$ cat config.mk
export PLATFORM = asap7
export DESIGN_NAME = mux_scan_ctrl
export DESIGN_NICKNAME = d
export VERILOG_FILES = /design/src/rtl/mux_scan_pkg.sv /design/src/rtl/mux_scan_dwell_cnt.sv /design/src/rtl/mux_scan_ctrl.sv
export SDC_FILE = /design/constraint.sdc
export NUM_CORES = 1
export LEC_CHECK = 0
export ABC_AREA = 1
export BUFFER_PORTS_ARGS = -buffer_cell BUFx3_ASAP7_75t_R
export CAP_MARGIN = 20
export CORE_ASPECT_RATIO = 0.75
export CORE_UTILIZATION = 45
export CORNER = WC
export DETAILED_ROUTE_END_ITERATION = 10
export PLACE_DENSITY_LB_ADDON = 0.1
export SKIP_LAST_GASP = 1
export SYNTH_ARGS = -nofsm -noshare
export SYNTH_HDL_FRONTEND = slang
export SYNTH_SLANG_ARGS = --single-unit
$ cat constraint.sdc
# times in ps, capacitances in fF
create_clock -name clk -period 411 [get_ports clk]
set_clock_uncertainty 15 [all_clocks]
set_input_delay 41.1 -clock clk [delete_from_list [all_inputs] [get_ports clk]]
set_output_delay 41.1 -clock clk [all_outputs]
set_load 0.5 [all_outputs]
$ cat src/rtl/mux_scan_pkg.sv
// Shared definitions for the mux scan controller: channel geometry, FSM states,
// and the enabled-channel priority search.
package mux_scan_pkg;

  localparam int unsigned NUM_CH = 8;
  localparam int unsigned SEL_W  = 3;

  typedef enum logic [1:0] {
    ST_IDLE   = 2'd0,
    ST_SETTLE = 2'd1,
    ST_HOLD   = 2'd2
  } scan_state_e;

  // Returns {found, index} of the lowest enabled channel at or above 'from'.
  function automatic logic [SEL_W:0] find_ch(input logic [NUM_CH-1:0] mask,
                                             input logic [SEL_W:0]    from);
    logic [SEL_W:0] r;
    r = '0;
    for (int unsigned i = NUM_CH; i > 0; i--) begin
      if ((i - 1) >= 32'(from) && mask[i-1]) begin
        r = {1'b1, SEL_W'(i - 1)};
      end
    end
    return r;
  endfunction

endpackage

$ cat src/rtl/mux_scan_dwell_cnt.sv
// Per-channel settle countdown; a load of 0 is treated as 1 so every channel
// dwells at least one cycle.
module mux_scan_dwell_cnt #(
  parameter int unsigned DWELL_W = 4
) (
  input  logic               clk,
  input  logic               rst,
  input  logic               load,
  input  logic [DWELL_W-1:0] load_val,
  input  logic               dec,
  output logic               last
);

  logic [DWELL_W-1:0] cnt_q;

  always_ff @(posedge clk) begin
    if (rst) begin
      cnt_q <= '0;
    end else if (load) begin
      cnt_q <= (load_val == '0) ? DWELL_W'(1) : load_val;
    end else if (dec && cnt_q != '0) begin
      cnt_q <= cnt_q - DWELL_W'(1);
    end
  end

  assign last = (cnt_q == DWELL_W'(1));

endmodule

$ cat src/rtl/mux_scan_ctrl.sv
// Scans the enabled channels of a downstream 8:1 mux and assembles a sample frame.
// Optional MUX_SCAN_PARITY_EN adds the registered odd-parity output frame_par.
module mux_scan_ctrl
  import mux_scan_pkg::*;
#(
  parameter int unsigned DWELL_W = 4,
  parameter int unsigned NUM_CH  = 8
) (
  input  logic               clk,
  input  logic               rst,
  input  logic               start,
  input  logic [7:0]         ch_mask,
  input  logic [DWELL_W-1:0] dwell,
  input  logic               y,
  output logic               s0,
  output logic               s1,
  output logic               s2,
  output logic [7:0]         frame,
  output logic               frame_valid,
  input  logic               frame_ready,
`ifdef MUX_SCAN_PARITY_EN
  output logic               frame_par,
`endif
  output logic               busy
);

  scan_state_e        state_q, state_d;
  logic [7:0]         mask_q, mask_d;
  logic [DWELL_W-1:0] dwell_q, dwell_d;
  logic [SEL_W-1:0]   sel_q, sel_d;
  logic [7:0]         acc_q, acc_d;
  logic [7:0]         frame_q, frame_d;
  logic [7:0]         cap;
  logic [SEL_W:0]     first_ch, next_ch;
  logic               cnt_load, cnt_dec, cnt_last;
  logic [DWELL_W-1:0] cnt_val;

  mux_scan_dwell_cnt #(.DWELL_W(DWELL_W)) u_dwell_cnt (
    .clk      (clk),
    .rst      (rst),
    .load     (cnt_load),
    .load_val (cnt_val),
    .dec      (cnt_dec),
    .last     (cnt_last)
  );

  always_comb begin
    state_d  = state_q;
    mask_d   = mask_q;
    dwell_d  = dwell_q;
    sel_d    = sel_q;
    acc_d    = acc_q;
    frame_d  = frame_q;
    cnt_load = 1'b0;
    cnt_dec  = 1'b0;
    cnt_val  = dwell_q;
    first_ch = find_ch(ch_mask, '0);
    next_ch  = find_ch(mask_q, {1'b0, sel_q} + 1'b1);
    cap      = acc_q;
    cap[sel_q] = y;
    unique case (state_q)
      ST_IDLE: begin
        if (start && ch_mask != '0) begin
          mask_d   = ch_mask;
          dwell_d  = dwell;
          acc_d    = '0;
          sel_d    = first_ch[SEL_W-1:0];
          cnt_load = 1'b1;
          cnt_val  = dwell;
          state_d  = ST_SETTLE;
        end
      end
      ST_SETTLE: begin
        if (cnt_last) begin
          acc_d = cap;
          // Reload and move straight to the next enabled channel: no gap cycle.
          if (next_ch[SEL_W]) begin
            sel_d    = next_ch[SEL_W-1:0];
            cnt_load = 1'b1;
          end else begin
            frame_d = cap;
            state_d = ST_HOLD;
          end
        end else begin
          cnt_dec = 1'b1;
        end
      end
      ST_HOLD: begin
        if (frame_ready) begin
          state_d = ST_IDLE;
        end
      end
      default: state_d = ST_IDLE;
    endcase
  end

  always_ff @(posedge clk) begin
    if (rst) begin
      state_q <= ST_IDLE;
      mask_q  <= '0;
      dwell_q <= '0;
      sel_q   <= '0;
      acc_q   <= '0;
      frame_q <= '0;
    end else begin
      state_q <= state_d;
      mask_q  <= mask_d;
      dwell_q <= dwell_d;
      sel_q   <= sel_d;
      acc_q   <= acc_d;
      frame_q <= frame_d;
    end
  end

`ifdef MUX_SCAN_PARITY_EN
  always_ff @(posedge clk) begin
    if (rst) begin
      frame_par <= 1'b1;
    end else begin
      frame_par <= ~^frame_d;
    end
  end
`endif

  // Select is forced to 0 in IDLE; in HOLD sel_q still names the last sampled channel.
  assign {s2, s1, s0} = (state_q == ST_IDLE) ? 3'b000 : sel_q;
  assign frame        = frame_q;
  assign frame_valid  = (state_q == ST_HOLD);
  assign busy         = (state_q != ST_IDLE);

endmodule

==> metrics.cfg, run 1 <==
[outcome]
status=complete, but fails checks
violations=negative setup slack

[min_path]
hp-class=primary input to flop

[detailed_routing]
vias_per_cell=6.131
highest_layer=M5
m2_length_um=284
routed_wl_um=629
drtIter0Drc=75
wl_per_cell_um=1.527
wl_m4_um=37
drc=0
num_vias=2526
postRouteAntennaNets=0
routed-wl-m3_um=283
dr.pass1.iters=2

[logic_synthesis]
ys_top_cells_by_area=DFFHQNx1 33%, AOI21x1 9.1%, OA21x2 8.6%
netlist_top_cells_count=45 x INVx1, 36 x DFFHQNx1, 27 x OA21x2, 25 x AOI21x1, 23 x NAND2x1
ys_seq_elements=36
syn-cell-area_sq_um=31.89
yosysSeqAreaShare_pct=32.92
post-synth-top-count-cell=INVx1
postSynth.asyncResetShare_pct=0
syn_inst=273
synth_fp_nets=290
syn_avg_cell_area_sq_um=0.1168
yosysWarnings=1
synth_area_leader_cell=DFFHQNx1
ys_types=27
synth_top_area_share_pct=32.92
ys.flop_type=DFFHQNx1

[die]
fp.dieW_um=11.72
coreArea_sq_um=67.86
dieArea_sq_um=108.9
rows=26
num_io_pins=30
start_util_pct=46.99
die_h_um=9.290

[pwr]
leakagePower_nw=534.4
netSwitchingFraction_pct=34.87
switchingPower_w=0.00008578
power.density_mw_per_mm2=6036
p_comb_share_pct=42.7
p_seq_share_pct=39.6
clock_power_share_pct=17.7
internal-power_w=0.0001597
ir_drop_v=0.001897

[placed_design]
place_area_sq_um=38.74
dp.cells=390
port_buffers=29
post-dp-hpwl_um=499.2
gp_congestion=0.5526
dp_slack_ps=-24.86

[grt]
grt_pass1_vias=2356
grt_pass1_wl_um=1029
grt.total_usage_pct=7.339
grt_overflow_total=0
grt_max_degree=17

[clock_tree]
cts_buffers=5
h-tree-depth=2
cts.sinks=36
cts_buffer_depth=2
cts_tree=built
clockRootBuffer=BUFx2
path_clk_slew_ps=53
clk_latency_ps=79

[sta]
finalMaxSlewViolations=0
period_needed_ps=442.8
relSlewSlack_pct=40.43
setup-violations-final=16
rsz0062_at_grt=yes
fin_crit_sh_pct=107.7
worstMarginPinSlew_ps=190.6
hold_viol=0
fin_ws_ps=-31.84
fmax_mhz=2258

[layout]
stdcell_area_sq_um=40.75
drive_gt1_share_pct=44.17
fillCellCount=381
stdcell_count=412
n_antenna_cell=0
fin_nets=376
register_area_sq_um=10.50
fin_util_pct=60.06
multiInputGateArea_sq_um=18.30
syn_to_final_growth_pct=27.80

[critical_path]
arrival_ps=486
cp-end-kind=flop
cp-start-kind=flop
worst-endpoint-required_ps=454
path_class=flop to flop
critPathMaxFanout=13

[run]
maxCapViolCount=0

-- what timing repair did --
| action | in CTS | in global routing |
|---|---|---|
| pin swaps | 8 | 4 |
| hold buffers | 7 | 4 |
| cloned | 0 | 0 |
| gates resized for setup | 9 | 7 |
| setup endpoints to repair | 27 | 27 |
| setup buffers | 2 | 1 |
| endpoints found under the hold margin | 6 | 4 |
-- final timing paths --
path                   start          to  slack [ps]  cells past startpoint
setup / recovery    sel_q[1]    frame[4]         -32                      8
hold / removal      dwell[0]  dwell_q[0]           4                      4
setup reg to reg    sel_q[1]    frame[4]         -32                      8
hold reg to reg   dwell_q[0]  dwell_q[0]          81                      3
-- registers in the layout, summed over array words and instances (netlist names) --
| register | count |
|---|---|
| state_q | 2 |
| acc_q | 8 |
| frame | 8 |
| sel_q | 3 |
| mask_q | 7 |
| u_dwell_cnt.cnt_q | 4 |
| dwell_q | 4 |
-- cell families (layout without fill, tap and decap cells) --
logic type	after synthesis	in the layout	share of synthesized area [%]
AO/OA/AOI/OAI	91	91	31.41
buffers and inverters	60	147	10.06
flip-flops	36	36	32.92
AND/OR/NAND/NOR	86	86	25.61
-- per-layer routing --
layer  track usage, %  vias up
M6                  0        0
M3              13.44       96
M2              18.01     1342
M7                  0        -
M4              2.027       33
M5              2.309        0
M1                  -     1055
-- power groups by stage --
stage                     sequential, W  combinational [W]  clock (W)
after floorplan                0.000101          0.0000706          0
after global placement         0.000101          0.0000999          0
after detailed placement       0.000101          0.0000999          0
after CTS                     0.0000972           0.000103  0.0000440
after global routing          0.0000979           0.000110  0.0000466
final                         0.0000974           0.000105  0.0000435
-- layout by cell type (no fill, tap or decap), types with 14 or more instances in the layout --
cell and instances:
AND2x2 14, AO21x1 14, AOI21x1 25, BUFx2 53, BUFx3 39, DFFHQNx1 36
INVx1 40, NAND2x1 21, NOR2x1 18, OA21x2 27, OAI21x1 16
-- per-stage QoR --
step | total power (W) | TNS, ps | hold slack (ps)
detailed placement | 0.0002006 | -352.6 | 67.51
global route | 0.0002545 | -621.8 | 0.2552
CTS | 0.0002444 | -396.0 | 0.7615
floorplan | 0.0001714 | -475.9 | 37.39
finish | 0.0002460 | -437.1 | 3.514
global placement | 0.0002005 | -286.2 | 67.41
-- area by class of cell --
type | count | area share (%)
Inverter | 49 | 5.689
Tap cell | 52 | 3.721
Multi-Input combinational cell | 177 | 44.90
Clock buffer | 8 | 1.538
Timing Repair Buffer | 90 | 18.39
Sequential cell | 36 | 25.76
-- worst max-delay path, stage by stage, from the launching register on --
cell and delay (ps):
DFFHQNx1 114, BUFx3 44, AND3x1 43, NOR2x1 27, NAND2x1 35, NOR2x2 32
AND2x4 49, AOI21x1 22, OA21x2 37
No activity file was read; power rests on OpenSTA's default activity.
==> run 2: changes to the inputs <==
- CORE_ASPECT_RATIO: 0.75 -> not set
==> run 2 against run 1 <==
Effect of this change: first-iteration DRC count decreased by 59%; largest power group unchanged; fmax rose by 0.42%; the flow still finishes with violations (negative setup slack); combinational power is essentially flat; final cell count grew 1.2%; core utilization down 0.12 points; largest cell class unchanged; routed wire length decreased by 3.7%; clock-buffer cell count decreased by 1; flip-flop and latch count unchanged; total power shrank 0.15%; hold slack got worse by 0.19 ps.
==> metrics.cfg, run 2 (synthesis results as in run 1) <==
[outcome]
status=complete, but fails checks
violations=negative setup slack

[pwr]
switchingPower_w=0.00008374  ; -2.4%
p_seq_share_pct=39.7  ; about the same
leakagePower_nw=530.4  ; -0.75%
p_comb_share_pct=41.9  ; -0.8 points
power.density_mw_per_mm2=6044  ; +0.14%
netSwitchingFraction_pct=34.10  ; -0.78 points
total_power_w=0.0002456  ; -0.15%
internal-power_w=0.0001613  ; +1.1%
clock_power_share_pct=18.4  ; +0.7 points
ir_drop_v=0.001600  ; -16%

[sta]
fmax_mhz=2268  ; +0.42%
period_needed_ps=441.0  ; -1.870 ps
setup-violations-final=16  ; unchanged
fin_tns_setup_ps=-289.1  ; +148.0 ps
relSlewSlack_pct=32.05  ; -8.4 points
fin_ws_ps=-29.97  ; +1.870 ps
worstMarginPinSlew_ps=217.4  ; +26.82 ps
finalMaxSlewViolations=0  ; unchanged
fin_crit_sh_pct=107.3  ; -0.45 points
hold_viol=0  ; unchanged
rsz0062_at_grt=yes

[clock_tree]
cts_buffer_depth=2  ; unchanged
cts_buffers=5  ; unchanged
cts.sinks=36  ; unchanged
cts_tree=built
path_clk_slew_ps=51  ; -3 ps
clk_latency_ps=78  ; about the same
clockRootBuffer=BUFx2
h-tree-depth=2  ; unchanged

[min_path]
min_to=dwell_q[3]
holdCritStartpoint=dwell[3]
hold_path_depth=4  ; unchanged
hp-class=primary input to flop

[placed_design]
port_buffers=29  ; unchanged
gp_congestion=0.5537  ; +0.20%
post-dp-hpwl_um=478.3  ; -4.2%

[layout]
n_antenna_cell=0  ; unchanged
final_cell_mix=56 x BUFx2, 44 x INVx1, 36 x DFFHQNx1, 34 x BUFx3, 27 x OA21x2
final_common_cell=BUFx2
fin_nets=374  ; -0.53%
syn_to_final_growth_pct=27.44
fillCellCount=404  ; +6.0%
drive_gt1_share_pct=42.58  ; -1.6 points

[detailed_routing]
vias_per_cell=5.873  ; -4.2%
m2_length_um=250  ; -12%
routed_wl_um=606  ; -3.7%
drtIter0Drc=31  ; -59%
wl_m4_um=33  ; -11%
postRouteAntennaNets=0  ; unchanged
num_vias=2449  ; -3.0%
routed-wl-m3_um=293  ; +3.5%
dr.pass1.iters=4  ; +2
drc=0  ; unchanged
wl_per_cell_um=1.453  ; -4.8%

[critical_path]
cp-end-kind=flop
r2r_cells=9  ; +1
reg2reg_slack_ps=-30  ; +2 ps
worst-endpoint-required_ps=449  ; -6 ps
timing.rr.end=u_dwell_cnt.cnt_q[2]
path_class=flop to flop
cp-start-kind=flop
r2r_start=sel_q[1]
arrival_ps=479  ; -7 ps
critPathMaxFanout=6  ; -7

[die]
dieArea_sq_um=108.5  ; -0.34%
num_io_pins=30  ; unchanged
fp.dieW_um=10.42  ; -11%
die_h_um=10.42  ; +12%
coreArea_sq_um=67.80  ; about the same
rows=30  ; +15%
start_util_pct=47.03  ; about the same

[grt]
grt_max_degree=20  ; +3
busiest_layer=M2
use_m3_pct=14.49  ; +1.1 points
grt_pass1_wl_um=1041  ; +1.2%
grtUsagem2_pct=16.76  ; -1.2 points
grt_pass1_vias=2408  ; +2.2%
grt_use_m4_pct=1.811  ; -0.22 points
grt.total_usage_pct=7.337  ; about the same
grt_overflow_total=0  ; unchanged

[run]
maxCapViolCount=0  ; unchanged

## run 2: what timing repair did
item                                    4_1_cts  5_1_grt
endpoints found under the hold margin         5        1
hold buffers                                  5        1
setup buffers                                 5        5
gates resized for setup                       3        6
endpoints found under the setup margin       20       28
pin swaps                                     5        2
## run 2: power groups by stage
stage,registers (W),logic (W),clock network [W]
floorplan,0.000101,0.0000706,0
global placement,0.000101,0.0000974,0
detailed placement,0.000101,0.0000976,0
CTS,0.0000975,0.000101,0.0000461
global route,0.0000980,0.000108,0.0000480
finish,0.0000976,0.000103,0.0000452
## run 2: worst max-delay path by stage
| stage | cells past startpoint | startpoint | slack [ps] | endpoint |
|---|---|---|---|---|
| after global placement | 9 | sel_q[1] | -16 | u_dwell_cnt.cnt_q[1] |
| after CTS | 9 | sel_q[1] | -28 | u_dwell_cnt.cnt_q[0] |
| after detailed placement | 9 | sel_q[1] | -20 | frame[1] |
| final | 9 | sel_q[1] | -30 | u_dwell_cnt.cnt_q[2] |
| after global routing | 9 | sel_q[1] | -42 | u_dwell_cnt.cnt_q[2] |
| after floorplan | 10 | state_q[1] | -39 | u_dwell_cnt.cnt_q[3] |
## run 2: area by class of cell
type	count	area, sq um	share of cell area, %
Multi-Input combinational cell	177	18.28	44.99
Sequential cell	36	10.50	25.83
Timing Repair Buffer	88	7.203	17.73
Inverter	49	2.260	5.562
Tap cell	60	1.750	4.306
Clock buffer	7	0.6415	1.579
## run 2: critical path, cell delays in order (launching register included)
cell,delay (ps)
DFFHQNx1,120
INVx1,38
AOI21x1,28
AOI21x1,30
NAND2x1,27
NOR2x2,27
NOR2x2,28
BUFx6f,36
OR3x1,47
AOI21x1,18
## run 2: per-layer routing
metal | vias to the layer above | part of all wire (%)
M1 | 1050 | -
M2 | 1279 | 41
M3 | 90 | 48
M4 | 30 | 5.4
M5 | 0 | 4.8
M6 | 0 | 0
M7 | - | 0
## run 2: stage by stage
| step | setup WS (ps) | std cells | utilization, % | area [sq um] | hold slack [ps] |
|---|---|---|---|---|---|
| floorplan | -39.35 | 273 | - | 31.89 | 37.39 |
| global placement | -16.01 | 395 | 57.10 | 38.71 | 69.28 |
| detailed placement | -20.34 | 395 | 57.10 | 38.71 | 70.28 |
| CTS | -28.26 | 412 | 59.18 | 40.12 | 1.002 |
| global route | -42.30 | 417 | 59.94 | 40.63 | 0.4164 |
| finish | -29.97 | 417 | 59.94 | 40.63 | 3.322 |
==> run 3: changes to the inputs <==
- CELL_PAD_IN_SITES_DETAIL_PLACEMENT: not set -> 2
- CELL_PAD_IN_SITES_GLOBAL_PLACEMENT: not set -> 2
- CORE_UTILIZATION: 45 -> 33
- GPL_ROUTABILITY_DRIVEN: not set -> 1
==> run 3 against run 2 <==
Effect of this change: the run still ends with negative setup slack unresolved; flip-flop and latch count unchanged; sequential power down 0.7%; combinational power about the same; critical endpoint unchanged.
==> metrics.cfg, run 3 (synthesis results as in run 1) <==
[run]
maxCapViolCount=0  ; unchanged

[layout]
stdcell_area_sq_um=41.39  ; +1.9%
stdcell_count=437  ; +4.8%
drive_gt1_share_pct=43.56  ; +0.98 points
final_common_cell=BUFx2
n_antenna_cell=0  ; unchanged
multiInputGateArea_sq_um=18.18  ; -0.56%
syn_to_final_growth_pct=29.81
fillCellCount=673  ; +67%
final_cell_mix=65 x BUFx2, 43 x INVx1, 36 x DFFHQNx1, 33 x BUFx3, 27 x OA21x2
register_area_sq_um=10.50  ; unchanged
fin_nets=381  ; +1.9%

[critical_path]
arrival_ps=480  ; +2 ps
crit_end=u_dwell_cnt.cnt_q[2]
cp-end-kind=flop
critPathMaxFanout=6  ; unchanged
path_class=flop to flop
critPathLaunch=sel_q[1]
cp-start-kind=flop
r2r_cells=10  ; +1
timing.rr.end=u_dwell_cnt.cnt_q[2]
worst-endpoint-required_ps=454  ; +5 ps
r2r_start=sel_q[1]
reg2reg_slack_ps=-26  ; +4 ps

[sta]
finalMaxSlewViolations=0  ; unchanged
fmax_mhz=2287  ; +0.87%
rsz0062_at_grt=yes
period_needed_ps=437.2  ; -3.793 ps
relSlewSlack_pct=52.29  ; +20 points
worst_hold_slack_ps=13.27  ; +9.945 ps
fin_ws_ps=-26.17  ; +3.793 ps
worstMarginPinSlew_ps=152.7  ; -64.77 ps
fin_crit_sh_pct=106.4  ; -0.92 points
hold_viol=0  ; unchanged
setup-violations-final=15  ; -1

[detailed_routing]
m2_length_um=315  ; +26%
dr.pass1.iters=3  ; -1
routed-wl-m3_um=382  ; +30%
num_vias=2495  ; +1.9%
wl_per_cell_um=1.721  ; +18%
vias_per_cell=5.709  ; -2.8%
drtIter0Drc=17  ; -45%
highest_layer=M5
wl_m4_um=41  ; +24%
drc=0  ; unchanged
postRouteAntennaNets=0  ; unchanged
routed_wl_um=752  ; +24%

[pwr]
power.density_mw_per_mm2=5947  ; -1.6%
leakagePower_nw=528.6  ; -0.35%
total_power_w=0.0002462  ; +0.23%
ir_drop_v=0.001566  ; -2.2%

[clock_tree]
clockRootBuffer=BUFx2
cts.sinks=36  ; unchanged
h-tree-depth=2  ; unchanged
path_clk_slew_ps=54  ; +3 ps
cts_buffer_depth=2  ; unchanged
clk_latency_ps=81  ; +4 ps
cts_buffers=5  ; unchanged
cts_tree=built

[die]
num_io_pins=30  ; unchanged
start_util_pct=33.56  ; -13 points
dieArea_sq_um=139.9  ; +29%
coreArea_sq_um=95.00  ; +40%
rows=36  ; +20%
die_h_um=11.83  ; +14%
fp.dieW_um=11.83  ; +14%

[min_path]
hp-class=primary input to flop

[grt]
grt.total_usage_pct=7.065  ; -0.27 points
grt_overflow_total=0  ; unchanged
grt_pass1_vias=2573  ; +6.9%
grt_max_degree=22  ; +10%
grt_pass1_wl_um=1236  ; +19%

[placed_design]
dp_slack_ps=-38.88  ; -18.54 ps
gp_congestion=0.5218  ; -5.8%
place_area_sq_um=39.21  ; +1.3%
dp.cells=410  ; +3.8%
post-dp-hpwl_um=608.3  ; +27%
port_buffers=29  ; unchanged

[outcome]
status=complete, but fails checks
violations=negative setup slack

run 3: changes by cell type in the layout (fill, tap and decap cells not counted), sizes merged:
| cell | delta |
|---|---|
| BUF | +8 |
run 3: area by class of cell:
class | instances | area share (%)
inverters | 49 | 5.530
repair buffers | 95 | 18.60
flip-flops and latches | 36 | 25.36
clock buffers | 8 | 1.515
multi-input cells | 177 | 43.92
well taps | 72 | 5.072
run 3: repair_timing:
item,4_1_cts,5_1_grt
endpoints found under the setup margin,25,25
resized for setup,3,4
hold buffers,14,0
endpoints found under the hold margin,13,0
setup buffers,3,3
pin swaps,1,8
run 3: power by group:
part / internal, W / switching, W / leakage (nW)
Sequential: 0.0000923 / 0.00000451 / 96.0
Clock: 0.0000168 / 0.0000271 / 8.49
Combinational: 0.0000503 / 0.0000546 / 424
run 3: critical path, stage by stage (launching register included):
cell and delay [ps]:
DFFHQNx1 95, BUFx6f 38, INVx1 20, AOI21x1 24
AOI21x1 32, NAND2x1 29, NOR2x2 30, NOR2x2 29
BUFx6f 36, OR3x1 47, AOI21x1 19
run 3: how the worst min path moves through the flow:
stage / start / endpoint / slack, ps / cells after the start
2_1_floorplan: ch_mask[6] / mask_q[6] / 37 / 2
3_3_place_gp: ch_mask[6] / mask_q[6] / 67 / 3
3_5_place_dp: ch_mask[6] / mask_q[6] / 68 / 3
4_1_cts: ch_mask[0] / sel_q[0] / 8 / 5
5_1_grt: ch_mask[0] / sel_q[0] / 7 / 5
6_report: ch_mask[0] / sel_q[0] / 13 / 5
run 3: routing by layer:
metal / vias up / track usage [%]
M7: - / 0
M6: 0 / 0
M5: 0 / 1.687
M4: 13 / 2.559
M3: 61 / 15.16
M2: 1356 / 14.79
M1: 1065 / -
run 3: stage by stage:
step | utilization [%] | TNS [ps]
after floorplan | - | -475.9
after global placement | 41.27 | -386.7
after detailed placement | 41.27 | -507.4
after CTS | 43.28 | -322.5
after global routing | 43.57 | -587.6
final | 43.57 | -287.3
